### src/rtl/risc_v_mike_mc_ctrl_fsm_if.sv
// Unified memory bus handshake between the multicycle control FSM and the memory port.
// The FSM is the master: it selects the address source and requests reads/writes.
interface risc_v_mike_mc_ctrl_fsm_if;
  logic i_or_d;
  logic mem_read;
  logic mem_write;
  logic mem_ready;

  modport master (
    output i_or_d,
    output mem_read,
    output mem_write,
    input  mem_ready
  );

  modport slave (
    input  i_or_d,
    input  mem_read,
    input  mem_write,
    output mem_ready
  );
endinterface

### src/rtl/risc_v_mike_mc_ctrl_fsm.sv
// Multicycle main-control FSM for the RISC-V Mike core: sequences fetch, decode,
// execute, memory and writeback; outputs are decoded combinationally from state.
module risc_v_mike_mc_ctrl_fsm (
  input  logic                              clk,
  input  logic                              rst,
  risc_v_mike_mc_ctrl_fsm_if.master         mem,
  input  logic [6:0]                        opcode,
  input  logic [2:0]                        funct3,
  input  logic                              alu_zero,
  input  logic                              alu_slt,
  output logic                              pc_update,
  output logic                              ir_write,
  output logic                              reg_write,
  output logic [1:0]                        alu_src_sel_a,
  output logic [1:0]                        alu_src_sel_b,
  output logic [1:0]                        alu_op,
  output logic                              alu_signed,
  output logic [1:0]                        result_src,
  output logic                              illegal_instr,
  output logic                              instr_retired,
  output logic [31:0]                       instret,
  output logic [3:0]                        state
);

  typedef enum logic [3:0] {
    S_BOOT   = 4'd0,
    S_FETCH  = 4'd1,
    S_DECODE = 4'd2,
    S_MEMADR = 4'd3,
    S_MEMRD  = 4'd4,
    S_MEMWB  = 4'd5,
    S_MEMWR  = 4'd6,
    S_EXEC_R = 4'd7,
    S_EXEC_I = 4'd8,
    S_ALUWB  = 4'd9,
    S_JAL    = 4'd10,
    S_JALR   = 4'd11,
    S_LINK   = 4'd12,
    S_BRANCH = 4'd13,
    S_UPPER  = 4'd14,
    S_TRAP   = 4'd15
  } state_t;

  state_t state_q;
  state_t state_next;
  logic   branch_taken;

  assign state = state_q;

  always_comb begin
    branch_taken = 1'b0;
    case (funct3)
      3'b000:          branch_taken = alu_zero;
      3'b001:          branch_taken = ~alu_zero;
      3'b100, 3'b110:  branch_taken = alu_slt;
      3'b101, 3'b111:  branch_taken = ~alu_slt;
      default:         branch_taken = 1'b0;
    endcase
  end

  always_comb begin
    state_next = state_q;
    case (state_q)
      S_BOOT:   state_next = S_FETCH;
      S_FETCH:  if (mem.mem_ready) state_next = S_DECODE;
      S_DECODE: begin
        case (opcode)
          7'b0000011, 7'b0100011: state_next = S_MEMADR;
          7'b0110011:             state_next = S_EXEC_R;
          7'b0010011:             state_next = S_EXEC_I;
          7'b1101111:             state_next = S_JAL;
          7'b1100111:             state_next = S_JALR;
          7'b1100011:             state_next = S_BRANCH;
          7'b0110111, 7'b0010111: state_next = S_UPPER;
          default:                state_next = S_TRAP;
        endcase
      end
      S_MEMADR: state_next = opcode[5] ? S_MEMWR : S_MEMRD;
      S_MEMRD:  if (mem.mem_ready) state_next = S_MEMWB;
      S_MEMWB:  state_next = S_FETCH;
      S_MEMWR:  if (mem.mem_ready) state_next = S_FETCH;
      S_EXEC_R: state_next = S_ALUWB;
      S_EXEC_I: state_next = S_ALUWB;
      S_ALUWB:  state_next = S_FETCH;
      S_JAL:    state_next = S_ALUWB;
      S_JALR:   state_next = S_LINK;
      S_LINK:   state_next = S_ALUWB;
      S_BRANCH: state_next = S_FETCH;
      S_UPPER:  state_next = S_ALUWB;
      S_TRAP:   state_next = S_TRAP;
      default:  state_next = S_BOOT;
    endcase
  end

  // Anything not driven by a state stays 0, so BOOT (the reset state) keeps the bus quiet.
  always_comb begin
    pc_update     = 1'b0;
    mem.i_or_d    = 1'b0;
    ir_write      = 1'b0;
    mem.mem_read  = 1'b0;
    mem.mem_write = 1'b0;
    reg_write     = 1'b0;
    alu_src_sel_a = 2'd0;
    alu_src_sel_b = 2'd0;
    alu_op        = 2'd0;
    alu_signed    = 1'b0;
    result_src    = 2'd0;
    illegal_instr = 1'b0;
    instr_retired = 1'b0;
    case (state_q)
      S_FETCH: begin
        mem.i_or_d    = 1'b1;
        mem.mem_read  = 1'b1;
        alu_src_sel_a = 2'd1;
        alu_src_sel_b = 2'd1;
        result_src    = 2'd2;
        ir_write      = mem.mem_ready;
        pc_update     = mem.mem_ready;
      end
      S_DECODE: begin
        alu_src_sel_a = 2'd2;
        alu_src_sel_b = 2'd2;
      end
      S_MEMADR, S_EXEC_I: begin
        alu_src_sel_b = 2'd2;
        alu_op        = (state_q == S_EXEC_I) ? 2'd2 : 2'd0;
      end
      S_MEMRD: begin
        mem.mem_read  = 1'b1;
      end
      S_MEMWB: begin
        result_src    = 2'd1;
        reg_write     = 1'b1;
        instr_retired = 1'b1;
      end
      S_MEMWR: begin
        mem.mem_write = 1'b1;
        instr_retired = mem.mem_ready;
      end
      S_EXEC_R: begin
        alu_op        = 2'd2;
      end
      S_ALUWB: begin
        reg_write     = 1'b1;
        instr_retired = 1'b1;
      end
      S_JAL: begin
        alu_src_sel_a = 2'd2;
        alu_src_sel_b = 2'd1;
        pc_update     = 1'b1;
      end
      S_JALR: begin
        alu_src_sel_b = 2'd2;
        result_src    = 2'd2;
        pc_update     = 1'b1;
      end
      S_LINK: begin
        alu_src_sel_a = 2'd2;
        alu_src_sel_b = 2'd1;
      end
      S_BRANCH: begin
        alu_op        = 2'd1;
        alu_signed    = ~funct3[1];
        pc_update     = branch_taken;
        instr_retired = 1'b1;
      end
      S_UPPER: begin
        alu_src_sel_a = opcode[5] ? 2'd3 : 2'd2;
        alu_src_sel_b = 2'd2;
      end
      S_TRAP: begin
        illegal_instr = 1'b1;
      end
      default: ;
    endcase
  end

  always_ff @(posedge clk or negedge rst) begin
    if (!rst) begin
      state_q <= S_BOOT;
      instret <= 32'd0;
    end else begin
      state_q <= state_next;
      if (instr_retired) instret <= instret + 32'd1;
    end
  end

endmodule

### src/flat_wrapper.sv
// flat-port wrapper written by rule: the top's interface ports become plain ports
module risc_v_mike_mc_ctrl_fsm_flat 
  (clk, rst, opcode, funct3, alu_zero, alu_slt, pc_update, ir_write, reg_write, alu_src_sel_a, alu_src_sel_b, alu_op, alu_signed, result_src, illegal_instr, instr_retired, instret, state, mem_i_or_d, mem_mem_read, mem_mem_write, mem_mem_ready);
  risc_v_mike_mc_ctrl_fsm_if mem_i ();
  input  logic clk;
  input  logic rst;
  input  logic [6:0] opcode;
  input  logic [2:0] funct3;
  input  logic alu_zero;
  input  logic alu_slt;
  output logic pc_update;
  output logic ir_write;
  output logic reg_write;
  output logic [1:0] alu_src_sel_a;
  output logic [1:0] alu_src_sel_b;
  output logic [1:0] alu_op;
  output logic alu_signed;
  output logic [1:0] result_src;
  output logic illegal_instr;
  output logic instr_retired;
  output logic [31:0] instret;
  output logic [3:0] state;
  output wire logic [$bits(mem_i.i_or_d)-1:0] mem_i_or_d;
  output wire logic [$bits(mem_i.mem_read)-1:0] mem_mem_read;
  output wire logic [$bits(mem_i.mem_write)-1:0] mem_mem_write;
  input wire logic [$bits(mem_i.mem_ready)-1:0] mem_mem_ready;
  assign mem_i_or_d = mem_i.i_or_d;
  assign mem_mem_read = mem_i.mem_read;
  assign mem_mem_write = mem_i.mem_write;
  assign mem_i.mem_ready = mem_mem_ready;
  risc_v_mike_mc_ctrl_fsm u_core (.clk(clk), .rst(rst), .mem(mem_i), .opcode(opcode), .funct3(funct3), .alu_zero(alu_zero), .alu_slt(alu_slt), .pc_update(pc_update), .ir_write(ir_write), .reg_write(reg_write), .alu_src_sel_a(alu_src_sel_a), .alu_src_sel_b(alu_src_sel_b), .alu_op(alu_op), .alu_signed(alu_signed), .result_src(result_src), .illegal_instr(illegal_instr), .instr_retired(instr_retired), .instret(instret), .state(state));
endmodule
### config.mk
export PLATFORM = asap7
export DESIGN_NAME = risc_v_mike_mc_ctrl_fsm_flat
export DESIGN_NICKNAME = d
export VERILOG_FILES = /design/src/rtl/risc_v_mike_mc_ctrl_fsm_if.sv /design/src/rtl/risc_v_mike_mc_ctrl_fsm.sv /design/src/flat_wrapper.sv
export SDC_FILE = /design/constraint.sdc
export NUM_CORES = 1
export LEC_CHECK = 0
export BUFFER_PORTS_ARGS = -buffer_cell BUFx2_ASAP7_75t_R
export CAP_MARGIN = 20
export CELL_PAD_IN_SITES_DETAIL_PLACEMENT = 1
export CELL_PAD_IN_SITES_GLOBAL_PLACEMENT = 1
export CORE_MARGIN = 3
export CORE_UTILIZATION = 42
export CORNER = BC
export DETAILED_ROUTE_END_ITERATION = 16
export PLACE_DENSITY = 0.78
export RECOVER_POWER = 50
export SYNTH_ARGS = -nofsm -noshare
export SYNTH_HDL_FRONTEND = slang
export SYNTH_SLANG_ARGS = --single-unit
### constraint.sdc
# times in ps, capacitances in fF
create_clock -name clk -period 300 [get_ports clk]
set_clock_uncertainty 15 [all_clocks]
set_input_delay 30 -clock clk [delete_from_list [all_inputs] [get_ports clk]]
set_output_delay 30 -clock clk [all_outputs]
set_load 1 [all_outputs]
### asap7_excerpts/config.mk
# Some lines of asap7/config.mk
# A value set with ?= is a default, which the design's own settings replace.
export DONT_USE_CELLS          = *x1p*_ASAP7* *xp*_ASAP7*
export DONT_USE_CELLS          += SDF* ICG*
export IO_PLACER_H             ?= M4
export IO_PLACER_V             ?= M5
export MIN_ROUTING_LAYER       ?= M2
export MIN_CLK_ROUTING_LAYER   ?= M4
export MAX_ROUTING_LAYER       ?= M7
### asap7_excerpts/tech.lef
# Some lines of asap7/lef/asap7_tech_1x_201209.lef
LAYER M2
  TYPE ROUTING ;
  DIRECTION HORIZONTAL ;
  WIDTH 0.018 ;
  PITCH 0.045 0.036 ;
END M2
LAYER M3
  TYPE ROUTING ;
  DIRECTION VERTICAL ;
  PITCH 0.036 ;
  WIDTH 0.018 ;
END M3
LAYER M4
  TYPE ROUTING ;
  DIRECTION HORIZONTAL ;
  PITCH 0.048 ;
  WIDTH 0.024 ;
END M4
LAYER M5
  TYPE ROUTING ;
  DIRECTION VERTICAL ;
  PITCH 0.048 ;
  WIDTH 0.024 ;
END M5
LAYER M6
  TYPE ROUTING ;
  DIRECTION HORIZONTAL ;
  PITCH 0.064 ;
  WIDTH 0.032 ;
END M6
LAYER M7
  TYPE ROUTING ;
  DIRECTION VERTICAL ;
  PITCH 0.064 ;
  WIDTH 0.032 ;
  TYPE ROUTING ;
  DIRECTION VERTICAL ;
END M7
# Some lines of asap7/lef/asap7sc7p5t_28_R_1x_220121a.lef
SITE asap7sc7p5t
  CLASS CORE ;
  SIZE 0.054 BY 0.270 ;
END asap7sc7p5t
### asap7_excerpts/setRC.tcl
# Some lines of asap7/setRC.tcl
# kohm/um and fF/um, for estimates until the routed wires are extracted.
set_layer_rc -layer M2 -resistance 4.62311E-02 -capacitance 1.84542E-01
set_layer_rc -layer M3 -resistance 3.63251E-02 -capacitance 1.53955E-01
set_layer_rc -layer M4 -resistance 2.03083E-02 -capacitance 1.89434E-01
set_layer_rc -layer M5 -resistance 1.93005E-02 -capacitance 1.71593E-01
set_layer_rc -layer M6 -resistance 1.18619E-02 -capacitance 1.76146E-01
set_layer_rc -layer M7 -resistance 1.25311E-02 -capacitance 1.47030E-01
set_wire_rc -signal -resistance 3.23151E-02 -capacitance 1.73323E-01
set_wire_rc -clock -resistance 5.13971E-02 -capacitance 1.44549E-01
### asap7_excerpts/cells.lib
/* Parts of the Liberty data used for synthesis and timing (excerpt, values as in the source). It
   holds, for a selection of cell families, the type with the most instances after synthesis of the
   first run. It also covers part of the worst setup path after layout of the first run. Some of
   that path's arcs have their delay table, in full. Units and nominal conditions, the same in each
   file, are given once. Other cells, attributes and tables are omitted. */
/* asap7/lib/NLDM/asap7sc7p5t_INVBUF_RVT_FF_nldm_220122.lib.gz */
library (asap7sc7p5t_INVBUF_RVT_FF_nldm_211120) {
  delay_model : table_lookup;
  capacitive_load_unit (1,ff);
  leakage_power_unit : "1pW";
  time_unit : "1ps";
  voltage_unit : "1V";
  nom_temperature : 0;
  nom_voltage : 0.77;
  operating_conditions (PVT_0P77V_0C) {
    process : 1;
    temperature : 0;
    voltage : 0.77;
  }
  lu_table_template (delay_template_7x7_x1) {
    variable_1 : input_net_transition;
    variable_2 : total_output_net_capacitance;
  }
  cell (BUFx2_ASAP7_75t_R) {
    area : 0.0729;
    pin (Y) {
      direction : output;
      function : "A";
      max_capacitance : 92.16;
      timing () {
        related_pin : "A";
        timing_sense : positive_unate;
        timing_type : combinational;
        cell_fall (delay_template_7x7_x1) {
          index_1 ("5, 10, 20, 40, 80, 160, 320");
          index_2 ("1.44, 2.88, 5.76, 11.52, 23.04, 46.08, 92.16");
          values ( \
            "13.3951, 15.6055, 19.421, 26.363, 39.8217, 66.6058, 120.096", \
            "15.033, 17.2451, 21.0313, 27.9712, 41.4448, 68.2199, 121.71", \
            "18.1586, 20.3794, 24.1683, 31.066, 44.5322, 71.325, 124.821", \
            "22.9131, 25.2633, 29.1814, 36.1697, 49.6531, 76.4239, 129.922", \
            "29.5341, 32.0679, 36.0939, 43.2757, 56.7233, 83.4518, 136.725", \
            "38.7051, 41.5085, 45.8997, 53.2235, 66.7106, 93.3994, 146.873", \
            "51.8613, 55.0698, 59.9474, 67.7138, 81.4166, 108.192, 161.789" \
          );
        }
      }
    }
    pin (A) {
      direction : input;
      capacitance : 0.577042;
    }
  }
  cell (INVx1_ASAP7_75t_R) {
    area : 0.04374;
    leakage_power () {
      value : 32.6162;
    }
    pin (Y) {
      direction : output;
      function : "!A";
      max_capacitance : 46.08;
      timing () {
        related_pin : "A";
        timing_sense : negative_unate;
        timing_type : combinational;
        cell_rise (delay_template_7x7_x1) {
          index_1 ("5, 10, 20, 40, 80, 160, 320");
          index_2 ("0.72, 1.44, 2.88, 5.76, 11.52, 23.04, 46.08");
          values ( \
            "5.14806, 7.10554, 10.9386, 18.4988, 33.611, 63.8098, 124.057", \
            "6.61307, 8.77241, 12.5882, 20.1878, 35.2695, 65.3812, 125.717", \
            "8.68634, 11.5546, 16.0743, 23.6779, 38.7117, 68.7532, 129.057", \
            "11.5826, 15.3862, 21.4407, 30.6086, 45.8807, 76.0423, 136.01", \
            "15.5679, 20.7902, 28.861, 41.2033, 59.6935, 89.9615, 149.886", \
            "21.3729, 28.3053, 39.0587, 55.8996, 80.5968, 117.616, 178.899", \
            "30.1036, 39.2435, 53.6985, 75.924, 109.691, 159.007, 233.942" \
          );
        }
      }
    }
    pin (A) {
      direction : input;
      capacitance : 0.683716;
    }
  }
}
/* asap7/lib/NLDM/asap7sc7p5t_SIMPLE_RVT_FF_nldm_211120.lib.gz */
library (asap7sc7p5t_SIMPLE_RVT_FF_nldm_250407) {
  cell (XNOR2x2_ASAP7_75t_R) {
    area : 0.16038;
    cell_leakage_power : 154.365;
    leakage_power () {
      value : 154.365;
    }
    pin (Y) {
      direction : output;
      function : "(A * B) + (!A * !B)";
      max_capacitance : 92.16;
    }
    pin (A) {
      direction : input;
      capacitance : 1.08224;
    }
    pin (B) {
      direction : input;
      capacitance : 1.01434;
    }
  }
}
/* asap7/lib/NLDM/asap7sc7p5t_SEQ_RVT_FF_nldm_220123.lib */
library (asap7sc7p5t_SEQ_RVT_FF_nldm_220123) {
  cell (DFFASRHQNx1_ASAP7_75t_R) {
    area : 0.37908;
    leakage_power () {
      value : 190.671;
    }
    pin (QN) {
      direction : output;
      function : "IQN";
      max_capacitance : 46.08;
    }
    pin (CLK) {
      direction : input;
      capacitance : 0.503152;
    }
    pin (D) {
      direction : input;
      capacitance : 0.623429;
    }
    pin (RESETN) {
      direction : input;
      capacitance : 0.802909;
    }
    pin (SETN) {
      direction : input;
      capacitance : 1.16446;
    }
    ff (IQN,IQNN) {
      clear : "!SETN";
      clocked_on : "CLK";
      next_state : "!D";
      preset : "!RESETN";
    }
  }
}
Cells and area after synthesis of the first run, for the excerpt's cell types:

Instances and area
* INVx1: number 43, area of all instances 1.881 µm²
* DFFASRHQNx1: number 36, area of all instances 13.647 µm²
* XNOR2x2: number 26, area of all instances 4.170 µm²
* BUFx2: number 6, area of all instances 0.437 µm²
* types not in the excerpt (27): number 143, area of all instances 14.420 µm²
* total: number 254, area of all instances 34.555 µm²

Worst setup path after layout of the first run, arc by arc:

Loads are pin plus wire capacitance. Wire resistance can move a delay away from a plain table lookup.

* path kind: register to output
* clock arrival at the launching flip-flop: 37.6 ps

Arc by arc
* DFFASRHQNx1: arc CLK->QN, transitions rise->fall, wire delay to the input 0.0 ps, input slew 22.8 ps, load capacitance 1.93 fF, cell delay 47.4 ps
* BUFx3: arc A->Y, transitions fall->fall, wire delay to the input 0.1 ps, input slew 22.3 ps, load capacitance 9.74 fF, cell delay 24.2 ps
* INVx1: arc A->Y, transitions fall->rise, wire delay to the input 1.9 ps, input slew 22.0 ps, load capacitance 6.25 fF, cell delay 25.3 ps
* AND2x2: arc B->Y, transitions rise->rise, wire delay to the input 0.9 ps, input slew 41.7 ps, load capacitance 2.36 fF, cell delay 24.0 ps
* XNOR2x2: arc B->Y, transitions rise->fall, wire delay to the input 0.1 ps, input slew 11.9 ps, load capacitance 0.97 fF, cell delay 25.3 ps
* AO21x1: arc A2->Y, transitions fall->fall, wire delay to the input 0.1 ps, input slew 7.6 ps, load capacitance 0.68 fF, cell delay 14.1 ps
* BUFx2: arc A->Y, transitions fall->fall, wire delay to the input 0.0 ps, input slew 7.4 ps, load capacitance 1.46 fF, cell delay 14.1 ps

* data arrival time: 215.4 ps
* data required time: 255.0 ps
* setup slack: 39.6 ps

==> results of run 1 <==
[power by group]
part	switching [mW]	leakage, nW	internal (mW)
Clock	0.0577	0.457	0.0458
Sequential	0.0425	4.39	0.220
Combinational	0.245	20.0	0.254
[synthesized netlist by cell type, drive strengths merged, types with 3 or more instances]
cell type	n
OR5	11
AOI21	3
OAI21	4
BUF	8
OR4	22
XOR2	3
DFFASRHQN	36
XNOR2	29
NAND2	5
AND3	9
AO21	13
NOR2	7
OR3	24
OA21	7
AND2	14
INV	44
OR2	4
[final cells by class]
class	instances	area [um^2]
clock buffer	8	0.6853
fill	603	34.64
inverter	44	1.939
multi-input combinational	165	18.25
sequential	36	13.65
tap	64	1.866
tie	36	1.575
timing repair buffer	72	5.307
[sequential cells by signal, summed over array words and instances, names as in the netlist]
signal,flops
u_core.instret,32
u_core.state,4
[metrics by stage]
step	instances	hold WS, ps	total power [mW]
final	425	2.094	0.8654
after global routing	425	1.135	0.9033
after CTS	425	0.9979	0.8747
after detailed placement	416	28.18	0.7723
after global placement	416	27.91	0.7691
after floorplan	289	-1.904	0.6279
[critical path: cells and delay by family (launching register included)]
kind	cells	cell delay, ps
buffers and inverters	3	64
flip-flops	1	47
XOR/XNOR	1	25
AND/OR/NAND/NOR	1	24
AO/OA/AOI/OAI	1	14
[routing by layer]
metal  vias up  GRT usage [%]  part of all wire [%]
M1        1039              -                     -
M2        1450          8.400                    33
M3         144          9.062                    47
M4          30          4.001                    17
M5           0          1.454                   3.4
M6           0              0                     0
M7           -              0                     0
[worst max-delay path by stage]
stage                           start  slack (ps)  cells past startpoint                  to
detailed placement  u_core.instret[1]          51                      5  u_core.instret[18]
finish                u_core.state[3]          40                      6    alu_src_sel_b[1]
global placement    u_core.instret[1]          55                      5  u_core.instret[18]
CTS                   u_core.state[3]          39                      6    alu_src_sel_b[1]
global route          u_core.state[3]          32                      6    alu_src_sel_b[1]
floorplan           u_core.instret[7]          73                      6  u_core.instret[27]
[cells by family (layout without fill, tap and decap cells)]
group	count (synthesis)	after routing	share of synthesized area [%]
XOR/XNOR	32	32	14.98
flip-flops	36	36	39.49
other	1	36	0.1266
AND/OR/NAND/NOR	98	98	26.84
buffers and inverters	52	124	7.553
AO/OA/AOI/OAI	35	35	11.01
[cell usage in the layout, fill, tap and decap left out, drive strengths merged]
cell type  Yosys  routed
AND2          14      14
AND3           9       9
AND4           2       2
AO21          13      13
AO211          1       1
AO22           2       2
AO221          1       1
AO32           2       2
AOI21          3       3
AOI22          1       1
BUF            8      80
DFFASRHQN     36      36
INV           44      44
NAND2          5       5
NOR2           7       7
OA21           7       7
OA211          1       1
OAI21          4       4
OR2            4       4
OR3           24      24
OR4           22      22
OR5           11      11
TIEHI          1      36
XNOR2         29      29
XOR2           3       3
==> results.md, run 1 <==
| Step | Result | Value |
|---|---|---|
| status | Status | finished clean |
| synth | Proportion of netlist area held by the largest area contributor | 39.49% |
| worst setup path | Crit path launch type | register |
| synth | Number of register bits inferred by synthesis | 36 |
| global routing | Global-route wire length before repair | 1384 um |
| global routing | Total track usage | 4.669% |
| sta | Total negative slack for setup checks | 0 ps |
| placed design | Placed cell areas | 42.52 um^2 |
| synth | Number of synthesis warnings | 1 |
| cts | CTS buffer count | 5 |
| drt | Detail-routed via count per cell | 6.266 |
| sta | Unrepaired setup endpoints after global routing | false |
| synth | Top flip-flop cell by instance count after synthesis | DFFASRHQNx1 |
| sta | Final critical-path share of the clock period | 86.79% |
| global routing | Maximum number of pins on one net before global-route repair | 37 |
| synth | Cell area after synthesis | 34.56 um^2 |
| cts | H-tree levels | 2 |
| job | Max capacitance violation total | 0 |
| floorplan | Full die area | 227.1 um^2 |
| drt | Starting DRT DRC Count | 47 |
| cts | Clock tree buffer depth | 2 |
| sta | Number of endpoints with negative hold slack in the final report | 0 |
| layout | Share of layout cells above drive strength 1 | 38.50% |
| layout | Number of diodes | 0 |
| floorplan | Number of cell rows | 32 |
| cts | Number of post-CTS setup repair buffers | 0 |
| min path | End point of the most critical hold path | u_core.state[0] |
| drt | Routed vias | 2663 |
| sta | Number of max-slew violations in the final report | 0 |
| floorplan | I/O pins | 68 |
| sta | Time the final worst path needs with I/O delays and setup | 260.4 ps |
| layout | Share of the core filled with cells | 55.54% |
| placed design | Worst-case setup slack after placement | 51.17 ps |
| worst setup path | Slowest cell delay on critical path | 47 ps |
| min path | Startpoint of the worst hold path | opcode[1] |
| cts | Number of clock sinks | 36 |
| drt | Total wire length after detailed routing | 891 um |
| global routing | Via count of the first global-routing pass | 2654 |
| worst setup path | Type of the worst setup path | register to primary output |
| worst setup path | Max FO, Critical Path | 11 |
| cts | Root Buffer Master | BUFx2 |
| cts | Clock-pin slew on the worst setup and hold paths | 23 ps |
| cts | Clock tree from TritonCTS | built |
| drt | Residual DRC | 0 |
| sta | Actual slew at the worst max-slew pin | 119.2 ps |
| cts | Post-cts hold buffer count | 1 |
| synth | Post-Synthesis Mean Instance Area | 0.1360 um^2 |
| sta | Post-layout worst setup margin | 39.62 ps |
| worst setup path | Endpoint class of the critical path | primary output |
| min path | Hold path depth | 3 |
| sta | Number of endpoints failing setup at the final stage | 0 |
| drt | M3 Wirelength | 416 um |
| synth | Yosys cell types | 31 |
| synth | Post-synth top area cell | DFFASRHQNx1 |
| worst setup path | Ordered list of cells on the worst path | BUFx3, INVx1, AND2x2, XNOR2x2, AO21x1, BUFx2 |
| floorplan | Die extent in x | 15.07 um |
| layout | Net count, final | 375 |
| placed design | Half-perimeter wire length after placement | 737.5 um |
| layout | Finished layout cell area | 43.27 um^2 |
| drt | Per-cell routed wire length | 2.096 um |
| floorplan | Die Y-Extent | 15.07 um |
| floorplan | Core Box Area | 77.92 um^2 |
| worst setup path | Worst R2R Start | u_core.instret[1] |
| placed design | Number of I/O port buffers | 67 |
| synth | Fraction of registers with async set or reset after synthesis | 100.0% |
| drt | Wire length the detailed router placed on M2 | 293 um |
| synth | Post-synthesis cell count | 254 |
| sta | Worst slew margin relative to its limit | 62.75% |
| cts | Gates resized, CTS repair | 0 |
| sta | Max Freq | 3841 MHz |
| power | VDD IR-drop max | 3457 uV |
| worst setup path | Worst reg2reg path depth | 5 |
| placed design | Placer's final routability congestion estimate | 0.5549 |
| worst setup path | Required time of the critical path | 255 ps |
| worst setup path | Endpoint of the worst register-to-register path | u_core.instret[18] |
| worst setup path | Crit-path slowest cell | DFFASRHQNx1 |
| worst setup path | Setup slack on the worst flop-to-flop path | 46 ps |
| drt | Amount of wire on M4 after detailed routing | 150 um |
| power | Standby leakage power | 24.86 nW |
| synth | Largest cells by area after synthesis | DFFASRHQNx1 (39%), XNOR2x2 (12%), OR4x1 (6.2%) |
| synth | Register area share after synthesis | 39.49% |
| min path | Tightest Hold Check Type | primary input to register |
| floorplan | Initial standard-cell utilization of the core | 44.35% |
| global routing | Congestion Overflow GR | 0 |
| worst setup path | Worst endpoint data arrival time | 215 ps |
| drt | 1st-pass router iterations | 4 |
| layout | Syn-to-layout area delta | 25.23% |
| drt | Number of nets with antenna violations after routing | 0 |
| cts | Worst-Skew Late Latency | 38 ps |
| power | Pwr/cell area | 20000 nW/um^2 |
No activity file was read; power rests on OpenSTA's default activity.
==> run 2, diff against run 1 <==
--- a/config.mk
+++ b/config.mk
@@ -9,6 +9,7 @@
 export CAP_MARGIN = 20
 export CELL_PAD_IN_SITES_DETAIL_PLACEMENT = 1
 export CELL_PAD_IN_SITES_GLOBAL_PLACEMENT = 1
+export CORE_ASPECT_RATIO = 1.4
 export CORE_MARGIN = 3
 export CORE_UTILIZATION = 42
 export CORNER = BC
==> results.md, run 2 (synthesis results as in run 1) <==
| Step | Result | Value | Delta |
|---|---|---|---|
| layout | Highest-count cells in the layout ignoring fill and taps | BUFx2 (75), INVx1 (44), DFFASRHQNx1 (36), TIEHIx1 (36), XNOR2x2 (26) |  |
| layout | FF/Latch Area | 13.65 um^2 | unchanged |
| sta | Max Freq | 3710 MHz | -3.4% |
| sta | Final critical-path share of the clock period | 89.85% | +3.1 points |
| status | Status | finished clean |  |
| floorplan | Die Y-Extent | 16.73 um | +11% |
| drt | Amount of wire on M4 after detailed routing | 168 um | +12% |
| floorplan | I/O pins | 68 | unchanged |
| job | Max capacitance violation total | 0 | unchanged |
| worst setup path | Crit path launch type | register |  |
| worst setup path | Path length in cells of the critical path | 6 | unchanged |
| worst setup path | CP delay by family, top | buffers and inverters |  |
| cts | Worst-Skew Late Latency | 37 ps | about the same |
| worst setup path | Ordered list of cells on the worst path | BUFx2, INVx1, AND2x2, XNOR2x2, AO21x1, BUFx2 |  |
| worst setup path | CP bufs+invs | 3 | unchanged |
| min path | Hold path depth | 4 | +1 |
| drt | Highest signal layer in the routed design | M5 |  |
| worst setup path | Most Frequent Cell on Critical Path | BUFx2 |  |
| layout | Fill cell count | 604 | +0.17% |
| cts | Clock-pin slew on the worst setup and hold paths | 22 ps | about the same |
| power | Pwr/cell area | 19910 nW/um^2 | -0.43% |
| sta | Worst slew margin relative to its limit | 62.86% | +0.11 points |
| drt | Routed vias | 2694 | +1.2% |
| layout | Combined area of the multi-input logic cells | 18.25 um^2 | unchanged |
| sta | Post-layout worst setup margin | 30.44 ps | -9.181 ps |
| worst setup path | Type of the worst setup path | register to primary output |  |
| sta | Unrepaired setup endpoints after global routing | false |  |
| floorplan | Core Box Area | 78.12 um^2 | +0.26% |
| power | VDD IR-drop max | 4198 uV | +21% |
| floorplan | Initial standard-cell utilization of the core | 44.23% | -0.12 points |
| drt | Starting DRT DRC Count | 123 | +160% |
| drt | Total wire length after detailed routing | 921 um | +3.4% |
| sta | Total negative slack for setup checks | 0 ps | unchanged |
| placed design | Number of I/O port buffers | 67 | unchanged |
| sta | Number of endpoints failing setup at the final stage | 0 | unchanged |
| layout | Register ranked first by flip-flop count | u_core.instret |  |
| cts | Root Buffer Master | BUFx2 |  |
| global routing | Congestion Overflow GR | 0 | unchanged |
| drt | 1st-pass router iterations | 3 | -1 |
| floorplan | Number of cell rows | 38 | +19% |
| worst setup path | Crit-path slowest cell | DFFASRHQNx1 |  |
| global routing | Via count of the first global-routing pass | 2659 | +0.19% |
| cts | Gates resized, CTS repair | 0 | unchanged |
| sta | Number of endpoints with negative hold slack in the final report | 0 | unchanged |
| worst setup path | Max FO, Critical Path | 11 | unchanged |
| cts | Clock tree from TritonCTS | built |  |
| sta | Actual slew at the worst max-slew pin | 118.9 ps | -0.3519 ps |
| layout | Most common cell after layout, fill and taps aside | BUFx2 |  |
| min path | Tightest Hold Check Type | primary input to register |  |
| sta | Number of max-slew violations in the final report | 0 | unchanged |
| placed design | Placer's final routability congestion estimate | 0.5525 | -0.43% |
| cts | H-tree levels | 2 | unchanged |
| drt | Residual DRC | 0 | unchanged |
| placed design | Worst-case setup slack after placement | 51.51 ps | +0.3412 ps |
| layout | Syn-to-layout area delta | 26.45% |  |
| worst setup path | Required time of the critical path | 255 ps | about the same |
| placed design | Placed cell areas | 42.87 um^2 | +0.82% |
| sta | Time the final worst path needs with I/O delays and setup | 269.6 ps | +9.181 ps |
| global routing | Global-route wire length before repair | 1410 um | +1.9% |
| global routing | Total track usage | 4.843% | +0.17 points |
| floorplan | Die extent in x | 13.67 um | -9.3% |
| worst setup path | Worst reg2reg path depth | 5 | unchanged |
| layout | Net count, final | 376 | +0.27% |
| placed design | Half-perimeter wire length after placement | 763.2 um | +3.5% |
| drt | Number of nets with antenna violations after routing | 0 | unchanged |
| cts | Clock tree buffer depth | 2 | unchanged |
| drt | Detail-routed via count per cell | 6.165 | -1.6% |
| drt | Per-cell routed wire length | 2.108 um | +0.53% |
| global routing | Maximum number of pins on one net before global-route repair | 37 | unchanged |
| worst setup path | Slowest cell delay on critical path | 48 ps | about the same |
| layout | Number of diodes | 0 | unchanged |
| worst setup path | Endpoint class of the critical path | primary output |  |
| layout | Finished layout cell area | 43.70 um^2 | +0.98% |
| power | Standby leakage power | 24.91 nW | +0.21% |
| cts | Post-cts hold buffer count | 1 | unchanged |
| floorplan | Full die area | 228.6 um^2 | +0.67% |
| drt | M3 Wirelength | 459 um | +10% |
| cts | CTS buffer count | 5 | unchanged |
| drt | Wire length the detailed router placed on M2 | 269 um | -8.2% |
| cts | Number of clock sinks | 36 | unchanged |
| worst setup path | Worst endpoint data arrival time | 225 ps | +9 ps |
| layout | Share of layout cells above drive strength 1 | 38.23% | -0.28 points |
| layout | Largest register FFs | 32 | unchanged |
| cts | Number of post-CTS setup repair buffers | 0 | unchanged |
[run 2: final timing paths]
path / startpoint / end / slack [ps]
hold reg to reg: u_core.instret[28] / u_core.instret[28] / 29
min in group asynchronous: rst / u_core.instret[28] / 4
setup / recovery: u_core.state[3] / alu_src_sel_b[1] / 30
hold / removal: mem_mem_ready / u_core.state[1] / 2
setup reg to reg: u_core.instret[1] / u_core.instret[18] / 49
max in group asynchronous: rst / u_core.instret[3] / 238
[run 2: through the flow]
step                      instances  utilization, %  hold WS, ps  power, mW
after CTS                       436           55.88       0.1699     0.8835
final                           437           55.94        2.262     0.8701
after floorplan                 289               -       -1.904     0.6279
after detailed placement        428           54.87        29.07     0.7749
after global routing            437           55.94       0.1196     0.9116
after global placement          428           54.87        28.30     0.7707
[run 2: layout make-up]
class                           count  share of cell area (%)
Clock buffer                        7                   1.635
Inverter                           44                   4.404
Multi-Input combinational cell    165                   41.78
Sequential cell                    36                   31.23
Tap cell                           76                   5.072
Tie cell                           36                   3.604
Timing Repair Buffer               73                   12.28
[run 2: routing by layer]
layer / GRT usage (%) / vias to the layer above
M5: 1.397 / 0
M7: 0 / -
M3: 10.19 / 150
M4: 4.541 / 27
M2: 7.599 / 1476
M6: 0 / 0
M1: - / 1041
[run 2: report_power, final]
group | internal, mW | leakage (nW) | switching, mW
sequential | 0.220 | 4.39 | 0.0482
clock | 0.0523 | 0.522 | 0.0571
combinational | 0.254 | 20.0 | 0.238
total | 0.526 | 24.9 | 0.344
[run 2: worst register-to-register path, stage delays in order (launching register included)]
cell and delay, ps:
DFFASRHQNx1 52, OR4x1 34, OR4x1 56, OR3x1 36
OR5x1 38, XNOR2x1 10
==> run 3, diff against run 2 <==
--- a/config.mk
+++ b/config.mk
@@ -14,7 +14,7 @@
 export CORE_UTILIZATION = 42
 export CORNER = BC
 export DETAILED_ROUTE_END_ITERATION = 16
-export PLACE_DENSITY = 0.78
+export PLACE_DENSITY = 0.84
 export RECOVER_POWER = 50
 export SYNTH_ARGS = -nofsm -noshare
 export SYNTH_HDL_FRONTEND = slang
==> results.md, run 3 (synthesis results as in run 1) <==
| Step | Result | Value | Delta |
|---|---|---|---|
| status | Status | finished clean |  |
| sta | Max Freq | 3695 MHz | -0.39% |
| job | Max capacitance violation total | 0 | unchanged |
| cts | Clock tree from TritonCTS | built |  |
| cts | Number of clock sinks | 36 | unchanged |
| worst setup path | Worst R2R Start | u_core.instret[1] |  |
| sta | Time the final worst path needs with I/O delays and setup | 270.6 ps | +1.046 ps |
| drt | Number of nets with antenna violations after routing | 0 | unchanged |
| layout | Register ranked first by flip-flop count | u_core.instret |  |
| layout | Syn-to-layout area delta | 26.79% |  |
| worst setup path | Endpoint of the worst register-to-register path | u_core.instret[18] |  |
| drt | 1st-pass router iterations | 4 | +1 |
| layout | Share of layout cells above drive strength 1 | 39.01% | +0.78 points |
| cts | Worst-Skew Late Latency | 39 ps | +2 ps |
| power | Standby leakage power | 24.93 nW | about the same |
| layout | Combined area of the multi-input logic cells | 18.25 um^2 | unchanged |
| power | Cell-internal power | 0.5191 mW | -1.4% |
| drt | Starting DRT DRC Count | 82 | -33% |
| sta | Post-layout worst setup margin | 29.39 ps | -1.046 ps |
| power | Switching power as a share of total power | 39.96% | +0.45 points |
| worst setup path | Worst reg2reg path depth | 5 | unchanged |
| worst setup path | Crit path launch type | register |  |
| sta | Number of endpoints with negative hold slack in the final report | 0 | unchanged |
| placed design | DP Cell Count | 428 | unchanged |
| sta | Number of max-slew violations in the final report | 0 | unchanged |
| sta | Worst slew margin relative to its limit | 62.86% | about the same |
| sta | Number of endpoints failing setup at the final stage | 0 | unchanged |
| drt | Residual DRC | 0 | unchanged |
| placed design | Number of I/O port buffers | 67 | unchanged |
| layout | Number of diodes | 0 | unchanged |
| layout | Count of non-filler cells in the finished layout | 440 | +0.69% |
| drt | Per-cell routed wire length | 2.098 um | -0.47% |
| layout | FF/Latch Area | 13.65 um^2 | unchanged |
| placed design | Placed cell areas | 42.87 um^2 | unchanged |
| sta | Total negative slack for setup checks | 0 ps | unchanged |
| drt | Routed vias | 2710 | +0.59% |
| placed design | Half-perimeter wire length after placement | 763.9 um | about the same |
| cts | H-tree levels | 2 | unchanged |
| cts | CTS buffer count | 5 | unchanged |
| drt | Total wire length after detailed routing | 923 um | +0.22% |
| worst setup path | Required time of the critical path | 255 ps | about the same |
| power | Net load switching power | 0.3455 mW | +0.49% |
| min path | Tightest Hold Check Type | primary input to async pin |  |
| layout | Finished layout cell area | 43.81 um^2 | +0.27% |
| cts | Clock tree buffer depth | 2 | unchanged |
| cts | Clock-pin slew on the worst setup and hold paths | 25 ps | +3 ps |
| worst setup path | Type of the worst setup path | register to primary output |  |
| layout | Net count, final | 378 | +0.53% |
| power | VDD IR-drop max | 5331 uV | +27% |
| global routing | Total track usage | 4.941% | +0.098 points |
| layout | Share of the core filled with cells | 56.08% | +0.15 points |
| floorplan | I/O pins | 68 | unchanged |
| power | Combinational fraction of design power | 57.7% | +1.1 points |
| power | Pwr/cell area | 19730 nW/um^2 | -0.90% |
| floorplan | Core Box Area | 78.12 um^2 | unchanged |
| floorplan | Die extent in x | 13.67 um | unchanged |
| global routing | Congestion Overflow GR | 0 | unchanged |
| global routing | Via count of the first global-routing pass | 2687 | +1.1% |
| placed design | Worst-case setup slack after placement | 51.97 ps | +0.4620 ps |
| floorplan | Full die area | 228.6 um^2 | unchanged |
| layout | Fill cell count | 620 | +2.6% |
| global routing | Maximum number of pins on one net before global-route repair | 37 | unchanged |
| power | Share of total power in sequential cells | 30.3% | -0.5 points |
| layout | Highest-count cells in the layout ignoring fill and taps | BUFx2 (80), INVx1 (43), DFFASRHQNx1 (36), TIEHIx1 (36), XNOR2x2 (26) |  |
| placed design | Placer's final routability congestion estimate | 0.5687 | +2.9% |
| sta | Worst hold slack | 3.584 ps | +1.322 ps |
| sta | Actual slew at the worst max-slew pin | 118.8 ps | -0.01085 ps |
| worst setup path | Worst endpoint data arrival time | 226 ps | about the same |
| worst setup path | Max FO, Critical Path | 11 | unchanged |
| sta | Unrepaired setup endpoints after global routing | false |  |
| power | Overall power consumption | 0.8646 mW | -0.63% |
| sta | Final critical-path share of the clock period | 90.20% | +0.35 points |
| floorplan | Die Y-Extent | 16.73 um | unchanged |
| layout | Most common cell after layout, fill and taps aside | BUFx2 |  |
| cts | Root Buffer Master | BUFx2 |  |
| worst setup path | Setup slack on the worst flop-to-flop path | 47 ps | -2 ps |
| layout | Largest register FFs | 32 | unchanged |
| global routing | Global-route wire length before repair | 1438 um | +2.0% |
| drt | Detail-routed via count per cell | 6.159 | about the same |
| power | Clock group share of total power | 12.0% | -0.6 points |
| worst setup path | Endpoint class of the critical path | primary output |  |
| floorplan | Number of cell rows | 38 | unchanged |
| floorplan | Initial standard-cell utilization of the core | 44.23% | unchanged |
| cts | Number of post-CTS setup repair buffers | 0 | unchanged |
[run 3: cell types whose count changed in the layout (fill, tap and decap cells not counted)]
cell | before | now
BUFx8 | 2 | 1
INVx2 | 0 | 1
INVx1 | 44 | 43
BUFx2 | 75 | 80
BUFx3 | 3 | 2
[run 3: metal layers]
layer  global-route usage (%)  wire length (um)
M3                      10.69               485
M2                      7.642               256
M5                      1.949                39
M4                      3.819               142
M7                          0                 0
M6                          0                 0
[run 3: area by class of cell]
cell class / instances / area share [%]
clock buffers: 8 / 1.564
repair buffers: 75 / 12.55
inverters: 44 / 4.426
well taps: 76 / 5.058
tie cells: 36 / 3.594
multi-input cells: 165 / 41.66
flip-flops and latches: 36 / 31.15
[run 3: worst max path at each step]
stage                 startpoint                 end  cells past startpoint
3_3_place_gp   u_core.instret[1]  u_core.instret[18]                      5
5_1_grt          u_core.state[3]    alu_src_sel_b[0]                      6
4_1_cts          u_core.state[3]    alu_src_sel_b[1]                      6
2_1_floorplan  u_core.instret[7]  u_core.instret[27]                      6
6_report         u_core.state[3]    alu_src_sel_b[1]                      6
3_5_place_dp   u_core.instret[1]  u_core.instret[18]                      5
[run 3: repair_timing]
item / in CTS / in global routing
hold endpoints to repair: 38 / 1
hold buffers: 3 / 1
gates resized for setup: 0 / 0
[run 3: worst max-delay path, cell delays in order (launching register included)]
cell and delay [ps]:
DFFASRHQNx1 48, BUFx2 29, INVx1 28, AND2x2 25, XNOR2x2 25, AO21x1 14
BUFx2 15
[run 3: power by group through the flow]
stage          clock (mW)  combinational (mW)  sequential [mW]
6_report            0.104               0.499            0.262
5_1_grt             0.111               0.529            0.265
4_1_cts             0.106               0.508            0.263
3_5_place_dp            0               0.504            0.268
3_3_place_gp            0               0.503            0.266
2_1_floorplan           0               0.366            0.262
